File: src/rtl/instruction_fetch_unit_pkg.sv
// Shared constants for the instruction fetch unit and its buffer.
package instruction_fetch_unit_pkg;

  localparam int unsigned IFU_XLEN       = 32;
  localparam logic [31:0] IFU_RESET_PC   = 32'h0000_0000;
  localparam int unsigned IFU_FIFO_DEPTH = 2;
  localparam int unsigned INST_BYTES     = 4;
  localparam logic [31:0] NOP            = 32'h0000_0013;

  function automatic int unsigned cnt_width(input int unsigned depth);
    return $clog2(depth + 1);
  endfunction

endpackage

File: src/rtl/instruction_fetch_unit_fetch_buffer.sv
// Small synchronous FIFO holding fetched {word, pc} pairs.
// Flush wins over push/pop; push while full is accepted only alongside a pop.
module instruction_fetch_unit_fetch_buffer
  import instruction_fetch_unit_pkg::*;
#(
  parameter int unsigned WIDTH = 64,
  parameter int unsigned DEPTH = 2
) (
  input  logic                        clk,
  input  logic                        rst_n,
  input  logic                        flush,
  input  logic                        push,
  input  logic                        pop,
  input  logic [WIDTH-1:0]            wdata,
  output logic [WIDTH-1:0]            rdata,
  output logic                        full,
  output logic                        empty,
  output logic [cnt_width(DEPTH)-1:0] count
);

  localparam int unsigned PW = (DEPTH > 1) ? $clog2(DEPTH) : 1;
  localparam int unsigned CW = cnt_width(DEPTH);

  logic [WIDTH-1:0] mem_q [DEPTH];
  logic [WIDTH-1:0] mem_d [DEPTH];
  logic [PW-1:0]    wr_q, wr_d;
  logic [PW-1:0]    rd_q, rd_d;
  logic [CW-1:0]    cnt_q, cnt_d;
  logic             do_push;
  logic             do_pop;

  function automatic logic [PW-1:0] inc(input logic [PW-1:0] p);
    return (p == PW'(DEPTH - 1)) ? '0 : p + PW'(1);
  endfunction

  assign empty   = (cnt_q == '0);
  assign full    = (cnt_q == CW'(DEPTH));
  assign count   = cnt_q;
  assign do_pop  = pop && !empty;
  assign do_push = push && (!full || do_pop);
  assign rdata   = empty ? '0 : mem_q[rd_q];

  always_comb begin
    mem_d = mem_q;
    wr_d  = wr_q;
    rd_d  = rd_q;
    cnt_d = cnt_q;
    if (flush) begin
      wr_d  = '0;
      rd_d  = '0;
      cnt_d = '0;
    end else begin
      if (do_push) begin
        mem_d[wr_q] = wdata;
        wr_d        = inc(wr_q);
      end
      if (do_pop) begin
        rd_d = inc(rd_q);
      end
      unique case ({do_push, do_pop})
        2'b10:   cnt_d = cnt_q + CW'(1);
        2'b01:   cnt_d = cnt_q - CW'(1);
        default: cnt_d = cnt_q;
      endcase
    end
  end

  always_ff @(posedge clk or negedge rst_n) begin
    if (!rst_n) begin
      for (int i = 0; i < int'(DEPTH); i++) begin
        mem_q[i] <= '0;
      end
      wr_q  <= '0;
      rd_q  <= '0;
      cnt_q <= '0;
    end else begin
      mem_q <= mem_d;
      wr_q  <= wr_d;
      rd_q  <= rd_d;
      cnt_q <= cnt_d;
    end
  end

endmodule

File: src/rtl/instruction_fetch_unit.sv
// Fetch PC owner: credit-limited imem requests, response buffering,
// and redirect handling that drops responses still in flight.
module instruction_fetch_unit
  import instruction_fetch_unit_pkg::*;
#(
  parameter int unsigned     XLEN       = IFU_XLEN,
  parameter logic [XLEN-1:0] RESET_PC   = XLEN'(IFU_RESET_PC),
  parameter int unsigned     FIFO_DEPTH = IFU_FIFO_DEPTH
) (
  input  logic            clk,
  input  logic            rst_n,
  input  logic            redirectValid,
  input  logic [XLEN-1:0] redirectPc,
  output logic            imemReqValid,
  output logic [XLEN-1:0] imemReqAddr,
  input  logic            imemReqReady,
  input  logic            imemRespValid,
  input  logic [XLEN-1:0] imemRespData,
  output logic            instValid,
  output logic [XLEN-1:0] instData,
  output logic [XLEN-1:0] instPc,
  input  logic            instReady
);

  localparam int unsigned     CW   = cnt_width(FIFO_DEPTH);
  localparam logic [XLEN-1:0] STEP = XLEN'(INST_BYTES);
  localparam logic [CW:0]     CAP  = (CW+1)'(FIFO_DEPTH);

  logic [XLEN-1:0]   fetch_pc_q, fetch_pc_d;
  logic [XLEN-1:0]   resp_pc_q, resp_pc_d;
  logic [CW-1:0]     outst_q, outst_d;
  logic [CW-1:0]     drop_q, drop_d;
  logic [CW-1:0]     occ;
  logic [CW:0]       credit;
  logic [2*XLEN-1:0] head;
  logic [XLEN-1:0]   target;
  logic              buf_full;
  logic              buf_empty;
  logic              accept;
  logic              push;
  logic              pop;
  logic              unused_bits;

  assign unused_bits = ^redirectPc[1:0];
  assign target      = {redirectPc[XLEN-1:2], 2'b00};

  // Buffered plus in-flight never exceeds the buffer depth.
  assign credit       = {1'b0, occ} + {1'b0, outst_q};
  assign imemReqValid = rst_n && !redirectValid && !buf_full
                        && (credit < CAP);
  assign imemReqAddr  = fetch_pc_q;
  assign accept       = imemReqValid && imemReqReady;

  assign push = imemRespValid && (drop_q == '0) && !redirectValid;
  assign pop  = instValid && instReady && !redirectValid;

  assign instValid = !buf_empty;
  assign instData  = head[2*XLEN-1:XLEN];
  assign instPc    = head[XLEN-1:0];

  instruction_fetch_unit_fetch_buffer #(
    .WIDTH (2 * XLEN),
    .DEPTH (FIFO_DEPTH)
  ) u_buf (
    .clk   (clk),
    .rst_n (rst_n),
    .flush (redirectValid),
    .push  (push),
    .pop   (pop),
    .wdata ({imemRespData, resp_pc_q}),
    .rdata (head),
    .full  (buf_full),
    .empty (buf_empty),
    .count (occ)
  );

  always_comb begin
    fetch_pc_d = fetch_pc_q;
    resp_pc_d  = resp_pc_q;
    drop_d     = drop_q;
    outst_d    = outst_q + CW'(accept) - CW'(imemRespValid);
    if (redirectValid) begin
      fetch_pc_d = target;
      resp_pc_d  = target;
      drop_d     = outst_q - CW'(imemRespValid);
    end else begin
      if (accept) begin
        fetch_pc_d = fetch_pc_q + STEP;
      end
      if (imemRespValid) begin
        if (drop_q != '0) begin
          drop_d = drop_q - CW'(1);
        end else begin
          resp_pc_d = resp_pc_q + STEP;
        end
      end
    end
  end

  always_ff @(posedge clk or negedge rst_n) begin
    if (!rst_n) begin
      fetch_pc_q <= RESET_PC;
      resp_pc_q  <= RESET_PC;
      outst_q    <= '0;
      drop_q     <= '0;
    end else begin
      fetch_pc_q <= fetch_pc_d;
      resp_pc_q  <= resp_pc_d;
      outst_q    <= outst_d;
      drop_q     <= drop_d;
    end
  end

endmodule

File: config.mk
export PLATFORM = ihp-sg13g2
export DESIGN_NAME = instruction_fetch_unit
export DESIGN_NICKNAME = d
export VERILOG_FILES = /design/src/rtl/instruction_fetch_unit_pkg.sv /design/src/rtl/instruction_fetch_unit_fetch_buffer.sv /design/src/rtl/instruction_fetch_unit.sv
export SDC_FILE = /design/constraint.sdc
export NUM_CORES = 1
export LEC_CHECK = 0
export BUFFER_PORTS_ARGS = -buffer_cell sg13g2_buf_4
export CAP_MARGIN = 0
export CORE_AREA = 18 18 218 221
export DETAILED_ROUTE_END_ITERATION = 10
export DIE_AREA = 0 0 236 239
export PLACE_DENSITY = 0.7
export SLEW_MARGIN = 20
export SYNTH_ARGS = -nofsm -noshare
export SYNTH_HDL_FRONTEND = slang
export SYNTH_SLANG_ARGS = --single-unit
File: constraint.sdc
create_clock -name clk -period 2.7 [get_ports clk]
set_input_delay 0.135 -clock clk [delete_from_list [all_inputs] [get_ports clk]]
set_output_delay 0.135 -clock clk [all_outputs]
set_load 0.01 [all_outputs]
Yosys cells after proc, flatten, opt, wreduce, memory -nomap -nowiden
Index checks and enable logic that the tools add are counted.
Storage, ports and cells
  register bits after elaboration: 200
  bits in latches: 0
  bits in writable memories: 0
  ROM bits: 0
  input bits: 70
  output and inout bits: 98
  word-level logic and storage cells: 81
  memories: 0
Operators by class
  add/sub/neg operators: 11
  multiply operators: 0
  divide/modulo/power cells: 0
  order comparisons: 4
  equality and inequality tests: 4
  shift-type cells: 0
  muxes and demuxes: 23
  bitwise logic cells: 3
  reduce and logical (&&, ||, !) cells: 27
Operator list (count)
  64-bit 2-to-1 mux: 5
  32-bit 2-to-1 mux: 5
  128-bit bitwise mux: 1
  32-bit by 3-bit adder with 32-bit output, second input constant: 2
  64-bit demux with 1-bit select: 1
  2-bit nonzero test: 6
  1-bit logical AND: 11
  2-bit 2-to-1 mux: 4
  1-bit 2-to-1 mux: 6
  2-bit AND reduction: 3
  2-bit equality test, second input constant: 2
  2-bit >= comparator, second input constant: 2
  2-bit zero test: 2
  1-bit inverter with 2-bit output: 2
  2-bit case mux with 2 select lines: 1
  2-bit by 1-bit subtractor with 2-bit output: 2
  2-bit by 1-bit subtractor with 2-bit output, second input constant: 2
  2-bit by 2-bit adder with 3-bit output: 1
  1-bit zero test: 3
  3-bit by 2-bit < comparator with 1-bit output, second input constant: 1
  3-bit nonzero test: 1
  1-bit adder, second input constant: 2
  2-bit by 1-bit adder with 2-bit output: 1
  2-bit by 1-bit adder with 2-bit output, second input constant: 1
  5 further kinds: 5

Depth between registers and ports, before layout
Gate-level depths: netlist of run 1.
  word-level depth: 10
  mapped depth: 9
  depth with buffers taken out: 5

Modules after synthesis
A second synthesis of run 1 with hierarchy kept.
Second synthesis, totals
  cell total of the unflattened synthesis: 927
  area, all modules: 17991.4 µm²
Modules (own cells, without submodules)
  instruction_fetch_unit_fetch_buffer: instances 1, cells each 515, area an instance 11280.1 µm², sequential area each 6466.5 µm²
  instruction_fetch_unit: instances 1, cells each 412, area an instance 6711.3 µm², sequential area each 3135.3 µm²

Least setup slack after synthesis of run 1
No wires, ideal clock.
  path type: register -> register
  from: register fetch_pc_q[2] (netlist: imemReqAddr[2])
  to: register fetch_pc_q[31] (netlist: imemReqAddr[31])
  arrival: 1.196 ns
  setup slack: 1.385 ns
  stages on the path, launching flop included: 10
  buffers on the path: 4
  cells stage by stage: dfrbpq_1 > buf_8 > and4_1 > buf_8 > and4_1 > buf_8 > nand3_1 > buf_2 > or4_1 > nand3_1
Between the ends
  cells in the longest elaborated chain, start to end: 3
RTL lines
  from (decl): RTL line instruction_fetch_unit.sv:29  | logic [XLEN-1:0] fetch_pc_q, fetch_pc_d;
  from (signal assigned): RTL line instruction_fetch_unit.sv:107  | fetch_pc_q <= fetch_pc_d;
  32-bit by 3-bit adder with 32-bit output: RTL line instruction_fetch_unit.sv:88  | fetch_pc_d = fetch_pc_q + STEP;
  32-bit 2-to-1 mux: RTL line instruction_fetch_unit.sv:87  | if (accept) begin
  32-bit 2-to-1 mux: RTL line instruction_fetch_unit.sv:82  | if (redirectValid) begin
Every way passes these cells. The select of a mux whose other input is x is not followed.
A chain may end at the register's enable or synchronous reset.

Worst setup path after layout of run 1
  from: register u_buf.rd_q
  to: output port instData[9]
Between the ends
  cells in the longest elaborated chain, start to end: 5
RTL lines
  from (decl): RTL line instruction_fetch_unit_fetch_buffer.sv:27  | logic [PW-1:0] rd_q, rd_d;
  from (signal assigned): RTL line instruction_fetch_unit_fetch_buffer.sv:79  | rd_q <= rd_d;
  1-bit inverter with 2-bit output (not written as such): RTL line instruction_fetch_unit_fetch_buffer.sv:41  | assign rdata = empty ? '0 : mem_q[rd_q];
  64-bit 2-to-1 mux (not written as such) (3 in a row): RTL line instruction_fetch_unit_fetch_buffer.sv:41
  64-bit 2-to-1 mux: RTL line instruction_fetch_unit_fetch_buffer.sv:41
  to (decl): RTL line instruction_fetch_unit.sv:20  | output logic [XLEN-1:0] instData,
Every way passes these cells. The select of a mux whose other input is x is not followed.

==> impl_metrics.yaml, run 1 <==
drt:
  drtAntennaViolNets: 0
  vias_per_cell: 5.91
  num_vias: 7417
  initialDrtViolationCount: 335
  firstDrtPassIters: 4
  post_drt_wl_per_cell_um: 27.5
  wl_um: 34500
  drc: 0
global_route:
  antenna_found_initial: 0
  grt_usage_pct: 8.14
  grt_pass1_wl_um: 54200
  grt_overflow_total: 0
  grt_max_degree: 17
  grt_pass1_vias: 7991
power:
  leakagePower_nw: 1280
  irDropWorstVdd_v: 0.00790
  power_mw: 9.57
  power_density_mw_per_mm2: 422
setup_path:
  cp_cell_sequence: "buf_1 -> buf_1 -> buf_1 -> buf_1 -> nand2_1 -> a21oi_1 -> buf_4"
  arrival_ns: 1.67
  slowest_stage: "dfrbpq_1"
  crit_fanout: 8
  worstSetupPathType: "register to primary output"
  critPathLaunchType: "register"
  crit_path_end_kind: "primary output"
  cpPeakStageDelay_ns: 0.28
  cp_top_family: "buffers and inverters"
  cp.required_ns: 2.57
  timing.critical_path.mode_cell: "buf_1"
  crit_buf_inv: 5
cells_and_area:
  drive_gt1_share_pct: 17.5
  nets: 1328
  diodes: 0
  fillers: 2038
  area_growth_pct: 25.3
  fin_area_mm2: 0.0227
yosys:
  synth_top_area_share_pct: 52.0
  yosysWarningCount: 1
  synth.cell_area_mm2: 0.0181
  synthCells: 961
  ys_seq_area_share_pct: 52.0
  ys_types: 34
  synth_area_leader_cell: "dfrbpq_1"
  synth_area_per_cell_um2: 18.8
  ys_ff_latch: 192
  yosysMostFrequentCell: "dfrbpq_1"
  synth.top_cells.by_area: "dfrbpq_1 (52%), mux2_1 (13%), nand2_1 (4.8%), a21oi_1 (3.6%), nand2b_1 (3.6%)"
  synthTopCellsByCount: "dfrbpq_1 (192), mux2_1 (131), nand2_1 (119), a21oi_1 (72), nand2b_1 (71)"
  yosys_most_used_dff: "dfrbpq_1"
min_path:
  hold_class: "input pin to register"
place:
  post-dp-hpwl_um: 26500
  place_worst_setup_slack_ns: 0.969
  portBuffers: 161
  gp_congestion: 0.530
  place_area_mm2: 0.0201
die:
  n_tap_cell: 0
  num_rows: 53
  io_pins: 168
  start_util_pct: 45.2
  die_w_um: 236
  die_h_um: 239
  coreArea_mm2: 0.0400
  dieArea_mm2: 0.0564
cts:
  clkTransAtPathRegs_ns: 0.03
  cts.htree.levels: 5
  clk_latency_ns: 0.37
  cts_sinks: 192
  cts_inserted_buffers: 49
  cts_tree: "done"
  cts_setup_buffers: 0
  cts_buffer_depth: 3
  cts_root_buffer: "buf_8"
sta:
  tns_ns: 0
  hold_violations: 0
  tightest_slew_ns: 0.419
  max-slew-margin-rel_pct: 83.3
  fin_ws_ns: 0.893
  drv_fanout: 1
  max_freq_mhz: 553
  rsz0062_at_grt: "false"
  slew_viol_final: 0
  whs_ns: 0.0880
  final.period_utilization_pct: 66.9
  layout_min_cycle_time_ns: 1.81
  setup_viol: 0
  fin_skew_ns: 0.00561
status:
  outcome: "finished, violations left"
  failed_checks: "max-fanout violations"
flow_run:
  max-cap-violations: 0
-- flip-flops by register name, indices dropped and copies added (netlist names) --
register     count
u_buf.mem_q    124
u_buf.rd_q       1
drop_q           2
u_buf.wr_q       1
outst_q          2
resp_pc_q       30
u_buf.count      2
imemReqAddr     30
-- layout make-up --
class / instances / area [um^2] / share of cell area (%)
Inverter: 17 / 92.5 / 0.409
Tie cell: 4 / 29.0 / 0.128
Timing Repair Buffer: 337 / 4210 / 18.6
Clock buffer: 49 / 1500 / 6.64
Multi-Input combinational cell: 657 / 7410 / 32.7
Sequential cell: 192 / 9410 / 41.5
-- cells by family after synthesis --
group                     count (synthesis)  synth area share, %
AOI/OAI and AO/OA                       133                 6.90
xor gates and xnor gates                 36                 2.89
buffers and inverters                   111                 6.92
DFF                                     192                 52.0
muxes                                   131                 13.1
other                                     1               0.0401
and+or+nand+nor                         357                 18.1
-- layout by cell type (no fill, tap or decap) --
cell type,instances
a21o_1,3
a21oi_1,72
a221oi_1,4
a22oi_1,5
and2_1,8
and3_1,4
and4_1,8
buf_1,110
buf_16,16
buf_2,1
buf_4,161
buf_8,33
dfrbpq_1,192
dlygate4sd3_1,65
inv_1,17
mux2_1,131
nand2_1,119
nand2b_1,71
nand2b_2,1
nand3_1,38
nand3b_1,11
nand4_1,25
nor2_1,21
nor2_2,1
nor2b_1,11
nor3_1,8
nor3_2,3
nor4_1,14
nor4_2,4
o21ai_1,49
or2_1,2
or3_1,6
or4_1,2
tielo,4
xnor2_1,24
xor2_1,12
-- worst paths after layout --
kind / depth (start not counted) / slack [ns] / to / startpoint
setup / recovery: 7 / 0.89 / instData[9] / u_buf.rd_q$_DFFE_PN0P_
hold / removal: 3 / 0.09 / u_buf.mem_q[6]$_DFFE_PN0P_ / redirectValid
setup reg to reg: 7 / 0.98 / u_buf.mem_q[105]$_DFFE_PN0P_ / drop_q[0]$_DFFE_PN0P_
hold reg to reg: 1 / 0.31 / u_buf.mem_q[27]$_DFFE_PN0P_ / u_buf.mem_q[27]$_DFFE_PN0P_
max in group asynchronous: 6 / 1.35 / u_buf.mem_q[45]$_DFFE_PN0P_ / rst_n
min in group asynchronous: 2 / 0.38 / u_buf.mem_q[27]$_DFFE_PN0P_ / rst_n
-- tightest hold or removal path: cells and delay by family --
kind,cells,cell delay (ns)
and+or+nand+nor,1,0.08
muxes,1,0.10
buffers and inverters,1,0.08
-- metrics by stage --
step	std cells	utilization, %
4_1_cts	1256	56.6
2_1_floorplan	964	-
5_1_grt	1256	56.6
3_3_place_gp	1142	50.2
3_5_place_dp	1142	50.2
6_report	1256	56.6
-- power by group --
| group | total [mW] | internal [mW] | switching (mW) |
|---|---|---|---|
| logic | 1.43 | 0.883 | 0.544 |
| clock network | 2.61 | 1.76 | 0.850 |
| registers | 5.53 | 5.14 | 0.387 |
-- layer usage --
metal / global-route usage, % / vias up / routed length, um
Metal2: 19.4 / 3283 / 18000
Metal1: - / 4047 / -
Metal4: 0 / 0 / 342
Metal3: 13.7 / 87 / 16100
Metal5: 0 / - / 0
-- what timing repair did --
action	CTS	global route
hold buffers	65	0
hold endpoints to repair	123	0
setup endpoints to repair	0	0
gates resized for setup	0	0
No activity file was read; power rests on OpenSTA's default activity.
==> inputs of run 2 (changes only) <==
--- a/config.mk
+++ b/config.mk
@@ -5,12 +5,13 @@
 export SDC_FILE = /design/constraint.sdc
 export NUM_CORES = 1
 export LEC_CHECK = 0
+export ABC_AREA = 1
 export BUFFER_PORTS_ARGS = -buffer_cell sg13g2_buf_4
 export CAP_MARGIN = 0
-export CORE_AREA = 18 18 218 221
+export CORE_AREA = 18 18 213 216
 export DETAILED_ROUTE_END_ITERATION = 10
-export DIE_AREA = 0 0 236 239
-export PLACE_DENSITY = 0.7
+export DIE_AREA = 0 0 231 234
+export PLACE_DENSITY = 0.71
 export SLEW_MARGIN = 20
 export SYNTH_ARGS = -nofsm -noshare
 export SYNTH_HDL_FRONTEND = slang
==> constraint.sdc (replaced) <==
create_clock -name clk -period 1.7 [get_ports clk]
set_input_delay 0.085 -clock clk [delete_from_list [all_inputs] [get_ports clk]]
set_output_delay 0.085 -clock clk [all_outputs]
set_load 0.01 [all_outputs]
==> run 2 against run 1 <==
The flow finishes with violations (max-fanout violations, negative setup slack). Total power is 87% higher. Combinational power increased to 3.1 times the previous value. Utilization grew 5.2 points. Die area shrank 4.2%. Worst setup slack got worse by 1.4 ns. Largest cell class unchanged. First-iteration DRC count grew 30%. Via count is 23% higher. Critical endpoint is now imemReqAddr[29]$_DFFE_PN0P_.
==> impl_metrics.yaml, run 2 <==
yosys:
  synthCells: 1135
  yosysWarningCount: 1
  synth.cell_area_mm2: 0.0172
  synth.top_cells.by_area: "dfrbpq_1 (55%), o21ai_1 (12%), nand2_1 (7.9%), a21oi_1 (5.5%), inv_1 (5.1%)"
  yosysMostFrequentCell: "o21ai_1"
  synth_area_per_cell_um2: 15.1
  yosys_most_used_dff: "dfrbpq_1"
  synth_area_leader_cell: "dfrbpq_1"
  ys_types: 29
  ys_seq_area_share_pct: 54.7
  ys_ff_latch: 192
  synth_top_area_share_pct: 54.7
  synthTopCellsByCount: "o21ai_1 (229), dfrbpq_1 (192), nand2_1 (186), inv_1 (160), a21oi_1 (104)"
cells_and_area:
  final_cell_mix: "buf_1 (232), o21ai_1 (229), dfrbpq_1 (188)"
  multi_input_area_mm2: 0.00639
  final_util_pct: 61.8
  largest_reg_flops: 124
  seq_area_mm2: 0.00941
  area_growth_pct: 37.4
  regMostFlops: "u_buf.mem_q"
  drive_gt1_share_pct: 17.3
  fillers: 1937
  diodes: 0
  nets: 1665
  final_common_cell: "buf_1"
power:
  leakagePower_nw: 1100
  pwr-share-seq_pct: 51.7
  power_frac_comb_pct: 25.0
  power_density_mw_per_mm2: 758
  sw_frac_of_total_pct: 25.0
  p_switching_mw: 4.47
  power.internal_mw: 13.4
  irDropWorstVdd_v: 0.0182
  clkPwrFrac_pct: 23.3
  power_mw: 17.9
sta:
  layout_min_cycle_time_ns: 2.21
  max_freq_mhz: 453
  tightest_slew_ns: 0.332
  slew_viol_final: 0
  tns_ns: -7.92
  rsz0062_at_grt: "true"
  max-slew-margin-rel_pct: 86.8
  drv_fanout: 1
  setup_viol: 25
  fin_skew_ns: 0.0138
  whs_ns: 0.111
  fin_ws_ns: -0.506
  hold_violations: 0
  final.period_utilization_pct: 130
global_route:
  grt_max_degree: 17
  grt_usage_pct: 9.07
  grt_pass1_vias: 9423
  antenna_found_initial: 0
  grt_pass1_wl_um: 59300
  grt_overflow_total: 0
place:
  place_worst_setup_slack_ns: -0.504
  gp_congestion: 0.529
  post-dp-hpwl_um: 28300
  portBuffers: 161
setup_path:
  arrival_ns: 2.47
  crit_path_end_kind: "register"
  crit_fanout: 3
  cp.required_ns: 1.96
  worstSetupPathType: "register to register"
  critPathLaunchType: "register"
cts:
  clk_latency_ns: 0.38
  cts_sinks: 192
  clkTransAtPathRegs_ns: 0.03
  cts_inserted_buffers: 49
  cts_buffer_depth: 3
  cts_root_buffer: "buf_8"
  cts_tree: "done"
  cts.htree.levels: 5
drt:
  initialDrtViolationCount: 437
  wl_um: 37400
  drtAntennaViolNets: 0
  drc: 0
  vias_per_cell: 5.73
  firstDrtPassIters: 6
  post_drt_wl_per_cell_um: 23.5
  num_vias: 9140
die:
  start_util_pct: 45.0
  die_w_um: 231
  dieArea_mm2: 0.0541
  die_h_um: 234
  io_pins: 168
  n_tap_cell: 0
  num_rows: 52
  coreArea_mm2: 0.0382
min_path:
  hold_class: "input pin to register"
status:
  outcome: "finished, violations left"
  failed_checks: "max-fanout violations, negative setup slack"
flow_run:
  max-cap-violations: 0
run 2: cell count changes after synthesis, moves of 12 or more:
cell      delta
mux2_1     -131
nand2_1     +67
a22oi_1     +43
buf_8       -24
nor4_1      -14
buf_2       -12
nand2b_1    -66
o21ai_1    +180
a21oi_1     +32
buf_1       +25
inv_1      +143
nand4_1     -16
run 2: area by class of cell:
type / count / share of cell area [%]
sequential: 192 / 39.8
multi-input combinational: 705 / 27.1
timing repair buffer: 482 / 22.8
clock buffer: 50 / 6.40
inverter: 161 / 3.79
tie: 4 / 0.123
run 2: kinds of logic (layout without fill, tap and decap cells):
group                     after synthesis  count (layout)  synth area share, %
AOI/OAI and AO/OA                     387             387                 21.1
other                                   1               4               0.0422
xor gates and xnor gates               21              21                 1.77
buffers and inverters                 237             693                 8.38
and+or+nand+nor                       297             297                 14.0
DFF                                   192             192                 54.7
run 2: per-stage QoR:
stage,instance area [um^2],std cells
after global routing,23600,1594
after CTS,23600,1597
after floorplan,17200,1138
after global placement,20700,1441
after detailed placement,20700,1441
final,23600,1594
run 2: power by group through the flow:
stage          Clock, mW  Combinational [mW]  Sequential (mW)
2_1_floorplan          0                2.32             9.14
3_3_place_gp           0                4.24             9.26
3_5_place_dp           0                4.34             9.30
4_1_cts             4.23                4.50             9.25
5_1_grt             4.40                5.05             9.38
6_report            4.17                4.47             9.25
run 2: final timing paths:
path,endpoint,startpoint,cells past startpoint,slack [ns]
worst max-delay path,imemReqAddr[29]$_DFFE_PN0P_,imemReqAddr[2]$_DFFE_PN0P_,23,-0.51
worst min-delay path,outst_q[0]$_DFF_PN0_,imemReqReady,5,0.11
worst max register to register,imemReqAddr[29]$_DFFE_PN0P_,imemReqAddr[2]$_DFFE_PN0P_,23,-0.51
worst min register to register,u_buf.mem_q[10]$_DFFE_PN0P_,u_buf.mem_q[10]$_DFFE_PN0P_,2,0.29
max in group asynchronous,resp_pc_q[26]$_DFFE_PN0P_,rst_n,7,0.42
min in group asynchronous,u_buf.count[1]$_DFFE_PN0P_,rst_n,2,0.30
run 2: what timing repair did:
action / in CTS / in global routing
setup endpoints to repair: 22 / 30
setup buffers: 42 / 16
resized for setup: 8 / 20
hold buffers: 66 / 0
endpoints found under the hold margin: 127 / 0
pin swaps: 11 / 13
run 2: critical path, cell delays in order (launching register included):
cell and delay, ns:
dfrbpq_2 0.18, nand2_2 0.06, nor2b_2 0.08, nand2_2 0.08
nor2b_2 0.07, nand2_2 0.06, nor2_2 0.08, nand2_2 0.08
nor2_2 0.06, nand4_1 0.16, nor2_2 0.10, nand2_2 0.07
nor2_2 0.06, nand3_1 0.12, nor3_2 0.11, nand4_1 0.17
nor2_2 0.11, nand2_2 0.07, nor2_2 0.07, buf_1 0.09
nand2_2 0.05, nand2_1 0.04, nand3_1 0.06, nand2_1 0.04
run 2: layer usage:
layer,vias up,routed length [um],part of all wire (%),global-route usage [%]
Metal3,165,16800,45,14.7
Metal2,4141,19600,53,22.3
Metal4,4,905,2.4,0.0894
Metal1,4830,-,-,-
Metal5,-,7,0.019,0
==> inputs of run 3 (changes only) <==
--- a/config.mk
+++ b/config.mk
@@ -8,10 +8,10 @@
 export ABC_AREA = 1
 export BUFFER_PORTS_ARGS = -buffer_cell sg13g2_buf_4
 export CAP_MARGIN = 0
-export CORE_AREA = 18 18 213 216
+export CORE_AREA = 18 18 215 218
 export DETAILED_ROUTE_END_ITERATION = 10
-export DIE_AREA = 0 0 231 234
-export PLACE_DENSITY = 0.71
+export DIE_AREA = 0 0 233 236
+export PLACE_DENSITY = 0.7
 export SLEW_MARGIN = 20
 export SYNTH_ARGS = -nofsm -noshare
 export SYNTH_HDL_FRONTEND = slang
==> run 3 against run 2 <==
The run still ends with max-fanout violations, negative setup slack unresolved. Die area grew 1.7%. Clock skew is 0.0067 ns lower. Global-route usage up 0.32 points. Final area is 0.94% higher. Combinational power about the same. Fmax fell by 2.7%. Clock-buffer cell count up 1. Routed wire length grew 1.9%. Total power about the same. Register-to-register slack lost 0.06 ns. Hold slack gained 0.050 ns. Sequential power hardly changed. Critical path type unchanged. Largest cell class unchanged.
==> impl_metrics.yaml, run 3 (synthesis results as in run 2) <==
status:
  outcome: "finished, violations left"
  failed_checks: "max-fanout violations, negative setup slack"
global_route:
  grt_overflow_total: 0
  grt_max_degree: 17
  grt_pass1_wl_um: 61600
  grt_usage_pct: 9.40
  antenna_found_initial: 0
  grt_pass1_vias: 9701
cells_and_area:
  area_growth_pct: 38.7
  final_cell_mix: "buf_1 (231), o21ai_1 (229), dfrbpq_1 (188)"
  nets: 1679
  fillers: 1945
  stdcell_count: 1609
  drive_gt1_share_pct: 18.7
  regMostFlops: "u_buf.mem_q"
  largest_reg_flops: 124
  diodes: 0
  final_common_cell: "buf_1"
drt:
  post_drt_wl_per_cell_um: 23.7
  num_vias: 9207
  initialDrtViolationCount: 401
  drc: 0
  wl_um: 38100
  drtAntennaViolNets: 0
  vias_per_cell: 5.72
  firstDrtPassIters: 5
cts:
  clkTransAtPathRegs_ns: 0.03
  cts_buffer_depth: 3
  cts_root_buffer: "buf_8"
  cts_tree: "done"
  cts_sinks: 192
  cts.htree.levels: 5
  clk_latency_ns: 0.37
  cts_inserted_buffers: 49
power:
  clkPwrFrac_pct: 23.3
  p_switching_mw: 4.46
  sw_frac_of_total_pct: 24.9
  leakagePower_nw: 1120
  pwr-share-seq_pct: 51.6
  power.internal_mw: 13.4
  power_density_mw_per_mm2: 751
  power_frac_comb_pct: 25.1
  irDropWorstVdd_v: 0.0156
die:
  start_util_pct: 44.6
  die_h_um: 236
  coreArea_mm2: 0.0386
  die_w_um: 233
  n_tap_cell: 0
  num_rows: 52
  dieArea_mm2: 0.0550
  io_pins: 168
setup_path:
  r2r_start: "imemReqAddr[2]$_DFFE_PN0P_"
  cp-startpoint: "imemReqAddr[2]$_DFFE_PN0P_"
  r2r_end: "imemReqAddr[28]$_DFFE_PN0P_"
  critPathLaunchType: "register"
  crit_fanout: 3
  worstSetupPathType: "register to register"
  worst-r2r-setup-slack_ns: -0.57
  cp-endpoint: "imemReqAddr[28]$_DFFE_PN0P_"
  cp.required_ns: 1.95
  arrival_ns: 2.51
  reg2reg_depth: 23
  crit_path_end_kind: "register"
sta:
  final.period_utilization_pct: 133
  drv_fanout: 1
  rsz0062_at_grt: "true"
  slew_viol_final: 0
  setup_viol: 28
  whs_ns: 0.161
  fin_skew_ns: 0.00704
  layout_min_cycle_time_ns: 2.27
  max-slew-margin-rel_pct: 90.2
  hold_violations: 0
  tightest_slew_ns: 0.247
  max_freq_mhz: 441
  fin_ws_ns: -0.568
place:
  portBuffers: 161
  post-dp-hpwl_um: 27800
  gp_congestion: 0.528
  dp_cells: 1430
min_path:
  hold_class: "input pin to register"
flow_run:
  max-cap-violations: 0
run 3: changes by cell type in the layout (fill, tap and decap cells not counted), moves of 2 or more:
cell / previous run / this run
nand2_1: 182 / 176
inv_2: 3 / 5
buf_4: 164 / 167
buf_8: 37 / 40
nor3_1: 2 / 0
nor3_2: 7 / 9
buf_2: 17 / 27
nand2_2: 11 / 17
run 3: power by group through the flow:
stage          sequential (mW)  combinational (mW)  clock [mW]
2_1_floorplan             9.14                2.32           0
3_3_place_gp              9.25                4.26           0
3_5_place_dp              9.28                4.35           0
4_1_cts                   9.24                4.51        4.23
5_1_grt                   9.36                5.04        4.44
6_report                  9.24                4.49        4.17
run 3: cell type report:
type | instances | area [um^2] | area share, %
Clock buffer | 51 | 1520 | 6.37
Inverter | 161 | 885 | 3.71
Multi-Input combinational cell | 705 | 6430 | 27.0
Sequential cell | 192 | 9410 | 39.5
Tie cell | 4 | 29.0 | 0.122
Timing Repair Buffer | 496 | 5570 | 23.4
run 3: critical path: stages (launching register included):
cell	delay [ns]
dfrbpq_2	0.19
nand2_2	0.06
nor2b_2	0.06
nand2_2	0.06
nor2b_2	0.08
nand2_2	0.08
nor2_2	0.10
nand2_2	0.07
nor2_2	0.07
nand4_1	0.16
nor2_2	0.10
buf_2	0.09
nand2_2	0.05
nor2_2	0.06
nand3_1	0.11
nor3_2	0.11
nand4_1	0.16
nor2_2	0.12
nand2_2	0.07
nor2_2	0.07
buf_2	0.09
buf_1	0.07
a21oi_2	0.05
o21ai_1	0.07
run 3: per-stage QoR:
step	setup WS (ns)	utilization, %	TNS (ns)	total power [mW]	area, um^2
2_1_floorplan	-0.607	-	-8.12	11.5	17200
4_1_cts	-0.407	62.7	-7.74	18.0	24200
5_1_grt	-0.756	61.8	-14.20	18.8	23800
3_5_place_dp	-0.478	53.5	-6.01	13.6	20700
6_report	-0.568	61.8	-9.41	17.9	23800
3_3_place_gp	-0.406	53.5	-4.84	13.5	20700
run 3: timing repair:
| action | in CTS | in global routing |
|---|---|---|
| endpoints found under the hold margin | 131 | 0 |
| resized for setup | 8 | 35 |
| setup endpoints to repair | 23 | 85 |
| pin swaps | 14 | 18 |
| hold buffers | 66 | 0 |
| setup buffers | 128 | 24 |
run 3: worst min-delay path by stage:
| stage | slack [ns] | to | startpoint | cells past startpoint |
|---|---|---|---|---|
| CTS | 0.11 | imemReqAddr[7]$_DFFE_PN0P_ | imemReqReady | 4 |
| detailed placement | 0.27 | resp_pc_q[8]$_DFFE_PN0P_ | redirectPc[8] | 3 |
| global route | 0.16 | imemReqAddr[8]$_DFFE_PN0P_ | imemReqReady | 4 |
| floorplan | 0.18 | drop_q[0]$_DFFE_PN0P_ | rst_n | 0 |
| finish | 0.16 | imemReqAddr[7]$_DFFE_PN0P_ | imemReqReady | 4 |
| global placement | 0.28 | imemReqAddr[3]$_DFFE_PN0P_ | rst_n | 1 |
run 3: routing by layer:
layer	track usage (%)	routed length, um
Metal2	23.0	19400
Metal3	15.1	17400
Metal4	0.475	1370
Metal5	0	8
